--- config.mk ---
export PLATFORM = ihp-sg13g2
export DESIGN_NAME = commit_ctrl
export DESIGN_NICKNAME = d
export VERILOG_FILES = /design/src/rtl/commit_ctrl_pkg.sv /design/src/rtl/commit_ctrl.sv
export SDC_FILE = /design/constraint.sdc
export NUM_CORES = 1
export LEC_CHECK = 0
export ABC_AREA = 1
export BUFFER_PORTS_ARGS = -buffer_cell sg13g2_buf_2
export CELL_PAD_IN_SITES_DETAIL_PLACEMENT = 0
export CELL_PAD_IN_SITES_GLOBAL_PLACEMENT = 1
export CORE_ASPECT_RATIO = 0.7
export CORE_UTILIZATION = 39
export DETAILED_ROUTE_END_ITERATION = 8
export PLACE_DENSITY_LB_ADDON = 0.1
export SETUP_SLACK_MARGIN = 0.15
export SLEW_MARGIN = 40
export SYNTH_ARGS = -nofsm -noshare
export SYNTH_HDL_FRONTEND = slang
export SYNTH_SLANG_ARGS = --single-unit
--- constraint.sdc ---
create_clock -name clk_in -period 2.4 [get_ports clk_in]
set_input_delay 0.48 -clock clk_in [delete_from_list [all_inputs] [get_ports clk_in]]
set_output_delay 0.48 -clock clk_in [all_outputs]
set_load 0.005 [all_outputs]
--- src/rtl/commit_ctrl_pkg.sv ---
`default_nettype none
// ============================================================================
//  Module   : commit_ctrl_pkg
//  Purpose  : Shared encodings for the in-order retirement sequencer:
//             ROB head instruction classes and commit FSM states.
//  Revision : 1.0 - initial release
// ============================================================================
package commit_ctrl_pkg;

    // Instruction class presented at the ROB head
    localparam logic [1:0] TYPE_REG    = 2'd0;  // ALU / load / jal / jalr
    localparam logic [1:0] TYPE_BRANCH = 2'd1;
    localparam logic [1:0] TYPE_STORE  = 2'd2;
    localparam logic [1:0] TYPE_HALT   = 2'd3;

    // Retirement sequencer states
    typedef enum logic [1:0] {
        ST_RUN        = 2'd0,
        ST_STORE_WAIT = 2'd1,
        ST_FLUSH      = 2'd2,
        ST_HALTED     = 2'd3
    } state_t;

endpackage : commit_ctrl_pkg
`default_nettype wire

--- src/rtl/commit_ctrl.sv ---
`default_nettype none
// ============================================================================
//  Module   : commit_ctrl
//  Purpose  : In-order retirement sequencer. Pops completed ROB head entries
//             one at a time, drives the register-file commit port, serialises
//             store retirement against the LSB handshake, raises clear and
//             redirect on mispredicted control flow, and latches a sticky halt.
//  Revision : 1.0 - initial release
// ============================================================================
module commit_ctrl
    import commit_ctrl_pkg::*;
#(
    // Must match the global ROB_WIDTH define used by the ROB.
    parameter int ROB_WIDTH = 3
) (
    input  logic                 clk_in,
    input  logic                 rst_in,
    input  logic                 rdy_in,

    input  logic                 head_valid,
    input  logic [1:0]           head_type,
    input  logic [4:0]           head_rd,
    input  logic [31:0]          head_val,
    input  logic [ROB_WIDTH-1:0] head_rob_id,
    input  logic                 head_mispredict,
    input  logic [31:0]          head_target,
    output logic                 head_pop,

    output logic                 commit_ready,
    output logic [4:0]           commit_reg_id,
    output logic [31:0]          commit_val,
    output logic [ROB_WIDTH-1:0] commit_rob_id,

    output logic                 store_go,
    input  logic                 store_done,

    output logic                 clear,
    output logic                 redirect_valid,
    output logic [31:0]          redirect_pc,

    output logic                 halt,
    output logic [31:0]          retired_cnt
);

    state_t                 r_state;
    state_t                 w_state_nxt;

    logic                   w_pop;
    logic                   w_commit_ready_nxt;
    logic                   w_load_fields;
    logic                   w_store_go_nxt;
    logic                   w_flush_nxt;
    logic                   w_halt_set;

    logic                   r_commit_ready;
    logic [4:0]             r_commit_reg_id;
    logic [31:0]            r_commit_val;
    logic [ROB_WIDTH-1:0]   r_commit_rob_id;
    logic                   r_store_go;
    logic                   r_clear;
    logic                   r_redirect_valid;
    logic [31:0]            r_redirect_pc;
    logic                   r_halt;
    logic [31:0]            r_retired_cnt;

    // Pop decision and next-state / next-pulse decode. In FLUSH the registered
    // clear marks the clear cycle; the cycle after it is the empty bubble.
    always_comb begin
        w_state_nxt        = r_state;
        w_pop              = rdy_in && (r_state == ST_RUN) && head_valid && !rst_in;
        w_commit_ready_nxt = 1'b0;
        w_load_fields      = 1'b0;
        w_store_go_nxt     = 1'b0;
        w_flush_nxt        = 1'b0;
        w_halt_set         = 1'b0;

        case (r_state)
            ST_RUN: begin
                if (w_pop) begin
                    case (head_type)
                        TYPE_REG: begin
                            w_load_fields      = 1'b1;
                            w_commit_ready_nxt = (head_rd != 5'd0);
                            if (head_mispredict) begin
                                w_flush_nxt = 1'b1;
                                w_state_nxt = ST_FLUSH;
                            end
                        end
                        TYPE_BRANCH: begin
                            if (head_mispredict) begin
                                w_flush_nxt = 1'b1;
                                w_state_nxt = ST_FLUSH;
                            end
                        end
                        TYPE_STORE: begin
                            w_store_go_nxt = 1'b1;
                            w_state_nxt    = ST_STORE_WAIT;
                        end
                        default: begin
                            w_halt_set  = 1'b1;
                            w_state_nxt = ST_HALTED;
                        end
                    endcase
                end
            end
            ST_STORE_WAIT: begin
                if (store_done) begin
                    w_state_nxt = ST_RUN;
                end
            end
            ST_FLUSH: begin
                if (!r_clear) begin
                    w_state_nxt = ST_RUN;
                end
            end
            default: begin
                w_state_nxt = ST_HALTED;
            end
        endcase
    end

    // State and output registers; rdy_in low freezes everything, pulses included.
    always_ff @(posedge clk_in) begin
        if (rst_in) begin
            r_state          <= ST_RUN;
            r_commit_ready   <= 1'b0;
            r_commit_reg_id  <= 5'd0;
            r_commit_val     <= 32'd0;
            r_commit_rob_id  <= '0;
            r_store_go       <= 1'b0;
            r_clear          <= 1'b0;
            r_redirect_valid <= 1'b0;
            r_redirect_pc    <= 32'd0;
            r_halt           <= 1'b0;
            r_retired_cnt    <= 32'd0;
        end else if (rdy_in) begin
            r_state          <= w_state_nxt;
            r_commit_ready   <= w_commit_ready_nxt;
            r_store_go       <= w_store_go_nxt;
            r_clear          <= w_flush_nxt;
            r_redirect_valid <= w_flush_nxt;
            r_halt           <= r_halt | w_halt_set;
            r_retired_cnt    <= r_retired_cnt + {31'd0, w_pop};
            if (w_load_fields) begin
                r_commit_reg_id <= head_rd;
                r_commit_val    <= head_val;
                r_commit_rob_id <= head_rob_id;
            end
            if (w_flush_nxt) begin
                r_redirect_pc <= head_target;
            end
        end
    end

    assign head_pop       = w_pop;
    assign commit_ready   = r_commit_ready;
    assign commit_reg_id  = r_commit_reg_id;
    assign commit_val     = r_commit_val;
    assign commit_rob_id  = r_commit_rob_id;
    assign store_go       = r_store_go;
    assign clear          = r_clear;
    assign redirect_valid = r_redirect_valid;
    assign redirect_pc    = r_redirect_pc;
    assign halt           = r_halt;
    assign retired_cnt    = r_retired_cnt;

endmodule : commit_ctrl
`default_nettype wire

==> flow_metrics.py, run 1 <==
metrics = {
    "outcome": {
        "outcome": "finished with violations",
        "violations": "max-fanout violations",
    },
    "setup_path": {
        "critPathMaxFanout": 5,
        "worstSetupStartpoint": "r_state[1]",
        "crit_path_end_kind": "flop",
        "cp-start-kind": "flop",
        "worstPathArrival_ns": 2.12,
        "critPathRequiredTime_ns": 2.57,
        "criticalPathCategory": "flop to flop",
        "r2r-start": "r_state[1]",
    },
    "global_route": {
        "grt_use_metal2_pct": 17.8,
        "grt_pass1_vias": 4656,
        "metal4_usage_pct": 0,
        "grt_overflow_total": 0,
        "grt_first_pass_wirelength_mm": 31.3,
        "antenna_found_initial": 0,
        "metal3_usage_pct": 13.9,
        "grt_busiest_layer": "Metal2",
        "grt_use_total_pct": 7.85,
        "grt_max_degree": 17,
    },
    "sta": {
        "fin_crit_sh_pct": 81.0,
        "min_period_ns": 1.94,
        "fin_ws_ns": 0.456,
        "max_freq_ghz": 0.514,
        "rsz0062_at_grt": "no",
        "clock_skew_ns": 0.00369,
        "final-hold-violation-count": 0,
        "setup_tns_ns": 0,
        "worst_pin_slew_ns": 0.250,
        "slew_headroom_pct": 90.0,
        "setup_viol": 0,
        "drv_fanout": 1,
        "slew_violations": 0,
    },
    "layout": {
        "multi_input_area_mm2": 0.00264,
        "fin_area_mm2": 0.0122,
        "syn_to_final_growth_pct": 37.4,
        "seq_area_mm2": 0.00539,
        "n_antenna_cell": 0,
        "layout_commonest_cell": "buf_2",
        "drive_gt1_share_pct": 25.6,
        "postLayoutCoreUtil_pct": 54.5,
        "nNetsFinal": 954,
        "fillers": 1309,
        "layout_common_cells": "190 x buf_2, 110 x dfrbpq_1, 110 x tiehi, 109 x inv_1, 89 x a21oi_1",
    },
    "placement": {
        "hpwlAfterDp_mm": 17.0,
        "placedInstanceArea_mm2": 0.0115,
        "finalWeightedCongestion": 0.540,
        "port_buffers": 189,
        "pre_cts_ws_ns": 0.235,
    },
    "hold_path": {
        "hold_path_startpoint": "redirect_pc[4]",
        "worstHoldPathType": "flop to flop",
    },
    "floorplanning": {
        "die_h_um": 161,
        "die_x_um": 216,
        "pin_count": 190,
        "dieArea_mm2": 0.0348,
        "taps": 0,
        "num_rows": 33,
        "core-area_mm2": 0.0225,
        "start_util_pct": 39.6,
    },
    "route": {
        "routed_via_density": 4.96,
        "firstDrtPassIters": 4,
        "drtAntennaViolNets": 0,
        "routed_wl_mm": 20.5,
        "drc": 0,
        "routedWlPerCell_um": 23.5,
        "via_count": 4335,
        "drt_iter0_drc": 149,
    },
    "synth": {
        "synth_seq_area_share_pct": 60.6,
        "synth_seq_cells": 110,
        "ys_warn_count": 1,
        "synthesis.area_mm2": 0.00890,
        "synth_area_per_cell_um2": 16.4,
        "synth.distinct_cells": 21,
        "synth_cells": 541,
    },
    "clock_network": {
        "ctsHoldBuffers": 0,
        "cts_buffer_depth": 2,
        "postCtsSetupBuffers": 0,
        "cts-root-buf": "buf_8",
        "cts_tree": "done",
        "cts_buffers": 17,
        "cts-htree-levels": 4,
        "cts.repair.resized": 0,
        "clk_pin_slew_ns": 0.03,
        "clock_latency_ns": 0.30,
        "clkSinkCount": 110,
    },
    "flow_run": {
        "maxCapViolCount": 0,
    },
    "power_and_ir_drop": {
        "power.total_uw": 4240,
        "leakage_uw": 0.700,
        "power_per_cell_area_mw_per_mm2": 347,
        "max-vdd-ir-drop_mv": 13.2,
    },
}
layout make-up:
| class | count | share of cell area [%] |
|---|---|---|
| inverter | 108 | 4.85 |
| tie | 110 | 6.53 |
| sequential | 110 | 44.1 |
| clock buffer | 17 | 6.13 |
| timing repair buffer | 234 | 16.7 |
| clock inverter | 2 | 0.0890 |
| multi-input combinational | 293 | 21.6 |
path summary, 6_finish.rpt:
path / endpoint / slack (ns) / cells past startpoint
max: retired_cnt[31] / 0.46 / 13
min: redirect_pc[4] / 0.29 / 2
max reg2reg: retired_cnt[31] / 0.46 / 13
min reg2reg: redirect_pc[4] / 0.29 / 2
critical path, stage by stage (launching register included):
cell,delay [ns]
dfrbpq_1,0.20
nor2_2,0.13
nand4_1,0.27
inv_1,0.15
and3_1,0.18
nand4_1,0.16
nor2_1,0.17
nand2_2,0.09
nor2_2,0.09
inv_1,0.07
nor2_2,0.09
nand2_1,0.08
nor2b_1,0.07
nor3_1,0.05
cells by family (layout without fill, tap and decap cells):
| group | after synthesis | in the layout | share of synthesized area, % |
|---|---|---|---|
| AOI/OAI and AO/OA | 171 | 171 | 17.4 |
| buffers and inverters | 137 | 361 | 9.65 |
| DFF | 110 | 110 | 60.6 |
| other | 1 | 110 | 0.0816 |
| and+or+nand+nor | 122 | 122 | 12.3 |
synth_stat cells (all sizes together):
master,number,area [um2]
a21oi,89,807
and2,3,27.2
and3,1,12.7
buf,29,265
dfrbpq,110,5390
inv,108,593
nand2,32,247
nand2b,2,18.1
nand3,6,54.4
nand4,9,98.0
nor2,33,258
nor2b,5,45.4
nor3,31,332
o21ai,82,744
tiehi,1,7.26
metal layers:
layer	wire length (um)	part of all wire, %	up-vias
Metal1	-	-	2391
Metal2	10400	51	1917
Metal3	9980	49	27
Metal4	106	0.52	0
Metal5	0	0	-
power by group:
part	switching, uW	internal [uW]	total, uW
Clock	519	1000	1520
Combinational	107	75.8	183
Sequential	13.8	2530	2540
stage by stage:
stage | instances | hold WS [ns]
global route | 874 | 0.302
global placement | 855 | 0.274
CTS | 874 | 0.290
detailed placement | 855 | 0.280
finish | 874 | 0.287
floorplan | 650 | 0.273
state kept, by name (all words and copies together), names as in the netlist:
name	cells
commit_ready	1
commit_reg_id	5
commit_rob_id	3
commit_val	32
halt	1
r_state	2
redirect_pc	32
redirect_valid	1
retired_cnt	32
store_go	1
Note: power is estimated with default switching activity, not from simulation.
==> inputs of run 2 (changes only) <==
- CORE_UTILIZATION: 39 -> 35
- clock period: 2.4 -> 1.7 ns (I/O delays scaled with it)
==> flow_metrics.py, run 2 (synthesis gave the netlist of run 1 again) <==
metrics = {
    "clock_network": {
        "cts-root-buf": "buf_8",
        "cts_tree": "done",
        "clock_latency_ns": 0.30,
        "cts_buffer_depth": 2,
        "ctsHoldBuffers": 0,
        "clk_pin_slew_ns": 0.03,
        "cts_buffers": 17,
        "clkSinkCount": 110,
        "cts-htree-levels": 4,
    },
    "sta": {
        "max_freq_ghz": 0.638,
        "fin_crit_sh_pct": 92.2,
        "fin_ws_ns": 0.132,
        "drv_fanout": 1,
        "worst_pin_slew_ns": 0.225,
        "clock_skew_ns": 0.00465,
        "final-hold-violation-count": 0,
        "slew_violations": 0,
        "rsz0062_at_grt": "yes",
        "min_period_ns": 1.57,
        "slew_headroom_pct": 91.0,
        "setup_viol": 0,
    },
    "global_route": {
        "grt_overflow_total": 0,
        "grt_max_degree": 17,
        "grt_first_pass_wirelength_mm": 33.2,
        "grt_use_total_pct": 7.64,
        "grt_pass1_vias": 4907,
        "antenna_found_initial": 0,
    },
    "layout": {
        "nNetsFinal": 1016,
        "n_antenna_cell": 0,
        "postLayoutCoreUtil_pct": 52.5,
        "drive_gt1_share_pct": 28.6,
        "syn_to_final_growth_pct": 44.2,
        "layout_commonest_cell": "buf_2",
        "fin_cells": 936,
        "layout_common_cells": "203 x buf_2, 110 x tiehi, 106 x inv_1, 102 x dfrbpq_1, 89 x buf_1",
    },
    "floorplanning": {
        "pin_count": 190,
        "taps": 0,
        "die_h_um": 168,
        "dieArea_mm2": 0.0380,
        "core-area_mm2": 0.0244,
        "start_util_pct": 36.4,
        "num_rows": 34,
        "die_x_um": 226,
    },
    "power_and_ir_drop": {
        "power_per_cell_area_mw_per_mm2": 470,
        "leakage_uw": 0.791,
        "power.total_uw": 6020,
        "max-vdd-ir-drop_mv": 9.56,
    },
    "setup_path": {
        "criticalPathCategory": "flop to flop",
        "path_delay_family": "buffers and inverters",
        "worstPathCellList": "nor2_2 > inv_2 > nor3_2 > nand4_1 > buf_1 > buf_1 > buf_1 > buf_1 > buf_1 > buf_1 > buf_1 > buf_1 > buf_2 > nor2_2 > nor2_2 > nor3_2",
        "r2r-start": "r_state[1]",
        "critPathMaxFanout": 3,
        "critPathRequiredTime_ns": 1.86,
        "crit_path_end_kind": "flop",
        "r2r_setup_slack_ns": 0.13,
        "critPathMostFrequentCell": "buf_1",
        "cp_slowest_cell": "dfrbpq_2",
        "cp-start-kind": "flop",
        "worstPathArrival_ns": 1.73,
        "worstReg2RegEnd": "retired_cnt[8]",
        "r2r_cells": 16,
        "crit_buf_inv": 10,
        "critPathMaxStageDelay_ns": 0.19,
    },
    "placement": {
        "hpwlAfterDp_mm": 17.8,
        "pre_cts_ws_ns": -0.0537,
        "placed_cells": 880,
        "finalWeightedCongestion": 0.527,
        "port_buffers": 189,
    },
    "route": {
        "via_count": 4606,
        "drtAntennaViolNets": 0,
        "routed_wl_mm": 21.9,
        "firstDrtPassIters": 4,
        "drt_iter0_drc": 192,
        "routed_via_density": 4.92,
        "wl_metal4_um": 325,
        "highest_layer": "Metal4",
        "metal2_length_mm": 11.0,
        "wl_metal3_mm": 10.5,
        "routedWlPerCell_um": 23.4,
        "drc": 0,
    },
    "hold_path": {
        "hold_end": "commit_val[25]",
        "worstHoldPathType": "input port to flop",
        "hold_path_depth": 3,
        "hold_path_startpoint": "head_val[25]",
    },
    "flow_run": {
        "maxCapViolCount": 0,
    },
    "outcome": {
        "outcome": "finished with violations",
        "violations": "max-fanout violations",
    },
}
## run 2: cell count changes in the layout (fill, tap and decap cells not counted), sizes merged
| cell | change |
|---|---|
| buf | +62 |
## run 2: worst max-delay path by stage
stage                          startpoint               to  slack (ns)  depth (start not counted)
after floorplan                    rst_in  retired_cnt[20]       0.009                         12
after global placement         head_valid  retired_cnt[19]      -0.002                         13
after detailed placement           rdy_in  retired_cnt[28]       -0.05                         14
after CTS                 retired_cnt[10]  retired_cnt[31]        0.15                         12
after global routing           r_state[1]  retired_cnt[20]        0.04                         11
final                          r_state[1]   retired_cnt[8]        0.13                         16
## run 2: through the flow
step	instance area [um2]	setup TNS (ns)	hold WS [ns]
after global placement	11700	-0.00207	0.275
after CTS	12600	0	0.185
after global routing	12800	0	0.183
after detailed placement	11700	-0.168	0.280
after floorplan	9700	0	0.273
final	12800	0	0.208
## run 2: cell type report
type,instances,area (um2)
clock buffer,17,749
multi-input combinational,293,2720
inverter,108,599
sequential,110,5400
clock inverter,2,10.9
fill,1439,11600
timing repair buffer,296,2550
tie,110,798
## run 2: layer usage
layer / vias to the layer above / GRT usage, %
Metal5: - / 0
Metal4: 0 / 0
Metal3: 48 / 13.2
Metal2: 2035 / 17.8
Metal1: 2523 / -
## run 2: power breakdown
group | internal, uW | switching, uW | total [uW]
sequential | 3570 | 18.1 | 3590
combinational | 120 | 162 | 282
clock | 1410 | 743 | 2150
total | 5100 | 923 | 6020
## run 2: timing repair
| item | CTS | global route |
|---|---|---|
| setup endpoints to repair | 10 | 14 |
| resized for setup | 7 | 24 |
| pin swaps | 8 | 18 |
| setup buffers | 21 | 16 |
## run 2: tightest hold or removal path, delay by kind of cell
family	cells	cell delay (ns)
AOI/OAI and AO/OA	1	0.05
buffers and inverters	2	0.09
==> inputs of run 3 (changes only) <==
- CTS_BUF_LIST: unset -> sg13g2_buf_16
- GPL_TIMING_DRIVEN: unset -> 0
==> flow_metrics.py, run 3 (synthesis gave the netlist of run 1 again) <==
metrics = {
    "floorplanning": {
        "taps": 0,
        "die_h_um": 168,
        "core-area_mm2": 0.0244,
        "num_rows": 34,
        "start_util_pct": 36.4,
        "pin_count": 190,
        "die_x_um": 226,
        "dieArea_mm2": 0.0380,
    },
    "clock_network": {
        "ctsHoldBuffers": 0,
        "clock_latency_ns": 0.22,
        "cts-htree-levels": 4,
        "clkSinkCount": 110,
        "cts_buffer_depth": 2,
        "cts_buffers": 17,
        "cts-root-buf": "buf_16",
        "cts_tree": "done",
        "clk_pin_slew_ns": 0.03,
    },
    "global_route": {
        "grt_busiest_layer": "Metal2",
        "grt_max_degree": 17,
        "metal4_usage_pct": 0.186,
        "grt_first_pass_wirelength_mm": 34.5,
        "grt_use_total_pct": 8.09,
        "antenna_found_initial": 0,
        "metal3_usage_pct": 14.5,
        "grt_use_metal2_pct": 18.0,
        "grt_overflow_total": 0,
        "grt_pass1_vias": 5105,
    },
    "route": {
        "firstDrtPassIters": 4,
        "drt_iter0_drc": 194,
        "routed_via_density": 4.89,
        "routed_wl_mm": 23.2,
        "drc": 0,
        "drtAntennaViolNets": 0,
        "via_count": 4685,
        "routedWlPerCell_um": 24.2,
    },
    "power_and_ir_drop": {
        "swShare_pct": 15.4,
        "p_sw_uw": 938,
        "max-vdd-ir-drop_mv": 9.58,
        "clkPwrFrac_pct": 36.2,
        "power_frac_comb_pct": 4.8,
        "seqPwrFrac_pct": 59.0,
        "power_per_cell_area_mw_per_mm2": 460,
        "p_int_uw": 5150,
        "leakage_uw": 0.768,
    },
    "setup_path": {
        "crit_buf_inv": 13,
        "cp_slowest_cell": "nand4_1",
        "cp-start-kind": "input port",
        "crit_cells": 19,
        "criticalPathCategory": "input port to flop",
        "critPathMostFrequentCell": "buf_1",
        "critPathRequiredTime_ns": 1.79,
        "r2r_cells": 19,
        "worstPathCellList": "buf_2 > nand3_1 > nor3_2 > nand4_1 > buf_1 > buf_1 > buf_1 > buf_2 > buf_1 > buf_1 > buf_1 > buf_1 > buf_1 > buf_1 > buf_1 > buf_1 > nor2_2 > nor2_2 > nor3_2",
        "path_delay_family": "buffers and inverters",
        "worstPathArrival_ns": 1.94,
        "crit_path_end_kind": "flop",
        "critPathMaxStageDelay_ns": 0.19,
        "critPathMaxFanout": 4,
    },
    "layout": {
        "n_antenna_cell": 0,
        "fillers": 1449,
        "drive_gt1_share_pct": 30.3,
        "syn_to_final_growth_pct": 48.8,
        "layout_commonest_cell": "buf_2",
        "layout_common_cells": "207 x buf_2, 110 x tiehi, 106 x dfrbpq_1, 103 x inv_1, 100 x buf_1",
        "fin_cells": 959,
        "nNetsFinal": 1039,
    },
    "placement": {
        "placed_cells": 865,
        "hpwlAfterDp_mm": 18.2,
        "port_buffers": 188,
        "finalWeightedCongestion": 0.530,
    },
    "sta": {
        "clock_skew_ns": 0.00304,
        "slew_violations": 0,
        "final-hold-violation-count": 0,
        "setup_viol": 6,
        "fin_ws_ns": -0.157,
        "rsz0062_at_grt": "yes",
        "fin_crit_sh_pct": 109,
        "drv_fanout": 1,
        "slew_headroom_pct": 89.6,
        "worst_pin_slew_ns": 0.261,
        "setup_tns_ns": -0.585,
        "max_freq_ghz": 0.538,
        "min_period_ns": 1.86,
    },
    "hold_path": {
        "hold_path_depth": 2,
        "worstHoldPathType": "input port to flop",
    },
    "flow_run": {
        "maxCapViolCount": 0,
    },
    "outcome": {
        "violations": "max-fanout violations, negative setup slack",
        "outcome": "finished with violations",
    },
}
==> run 3: cell types whose count changed in the layout (fill, tap and decap cells not counted), moves of 4 or more <==
cell,previous run,this run
dfrbpq_2,8,4
buf_1,89,100
dfrbpq_1,102,106
buf_2,203,207
nor2_2,9,13
nor3_2,12,17
nor2_1,24,20
buf_8,1,5
nor3_1,19,14
==> run 3: what timing repair did <==
item | 4_1_cts | 5_1_grt
cloned | 0 | 0
endpoints found under the setup margin | 56 | 85
pin swaps | 22 | 25
gates resized for setup | 20 | 51
setup buffers | 60 | 15
==> run 3: worst register-to-register path, delay by kind of cell, from the launching register on <==
kind / cells / stage delay [ns]
flip-flops: 1 / 0.18
buffers and inverters: 13 / 0.89
AND/OR/NAND/NOR: 6 / 0.60
==> run 3: power by group through the flow <==
stage                     registers [uW]  clock network (uW)  logic, uW
after floorplan                     3620                   0        125
after global placement              3620                   0        255
after detailed placement            3620                   0        270
after CTS                           3590                2240        285
after global routing                3590                2340        331
final                               3590                2200        293
==> run 3: worst paths after layout <==
| check | start | to | slack [ns] |
|---|---|---|---|
| max reg2reg | r_state[0] | retired_cnt[8] | -0.10 |
| max | rdy_in | retired_cnt[8] | -0.16 |
| min reg2reg | redirect_pc[3] | redirect_pc[3] | 0.28 |
| min | rst_in | retired_cnt[31] | 0.25 |
==> run 3: per-stage QoR <==
step | total power (uW) | cell area (um2) | setup WS, ns | hold slack (ns) | util [%]
global placement | 3870 | 11400 | -0.443 | 0.273 | 46.7
CTS | 6120 | 12900 | -0.0107 | 0.223 | 52.7
finish | 6080 | 13200 | -0.157 | 0.252 | 54.2
detailed placement | 3890 | 11600 | -0.481 | 0.277 | 47.5
floorplan | 3740 | 9700 | 0.00863 | 0.273 | -
global route | 6270 | 13200 | -0.244 | 0.232 | 54.2
==> run 3: routing by layer <==
metal / routed length, um / up-vias
Metal1: - / 2563
Metal2: 11500 / 2087
Metal3: 11500 / 35
Metal5: 0 / -
Metal4: 202 / 0
==> run 3: final cells by class <==
| type | count | area, um2 | share of cell area, % |
|---|---|---|---|
| flip-flops and latches | 110 | 5400 | 40.8 |
| tie cells | 110 | 798 | 6.03 |
| repair buffers | 290 | 2590 | 19.5 |
| inverters | 108 | 622 | 4.70 |
| plain buffers | 29 | 269 | 2.03 |
| multi-input cells | 293 | 2790 | 21.0 |
| clock buffers | 17 | 771 | 5.82 |
| clock inverters | 2 | 10.9 | 0.0822 |
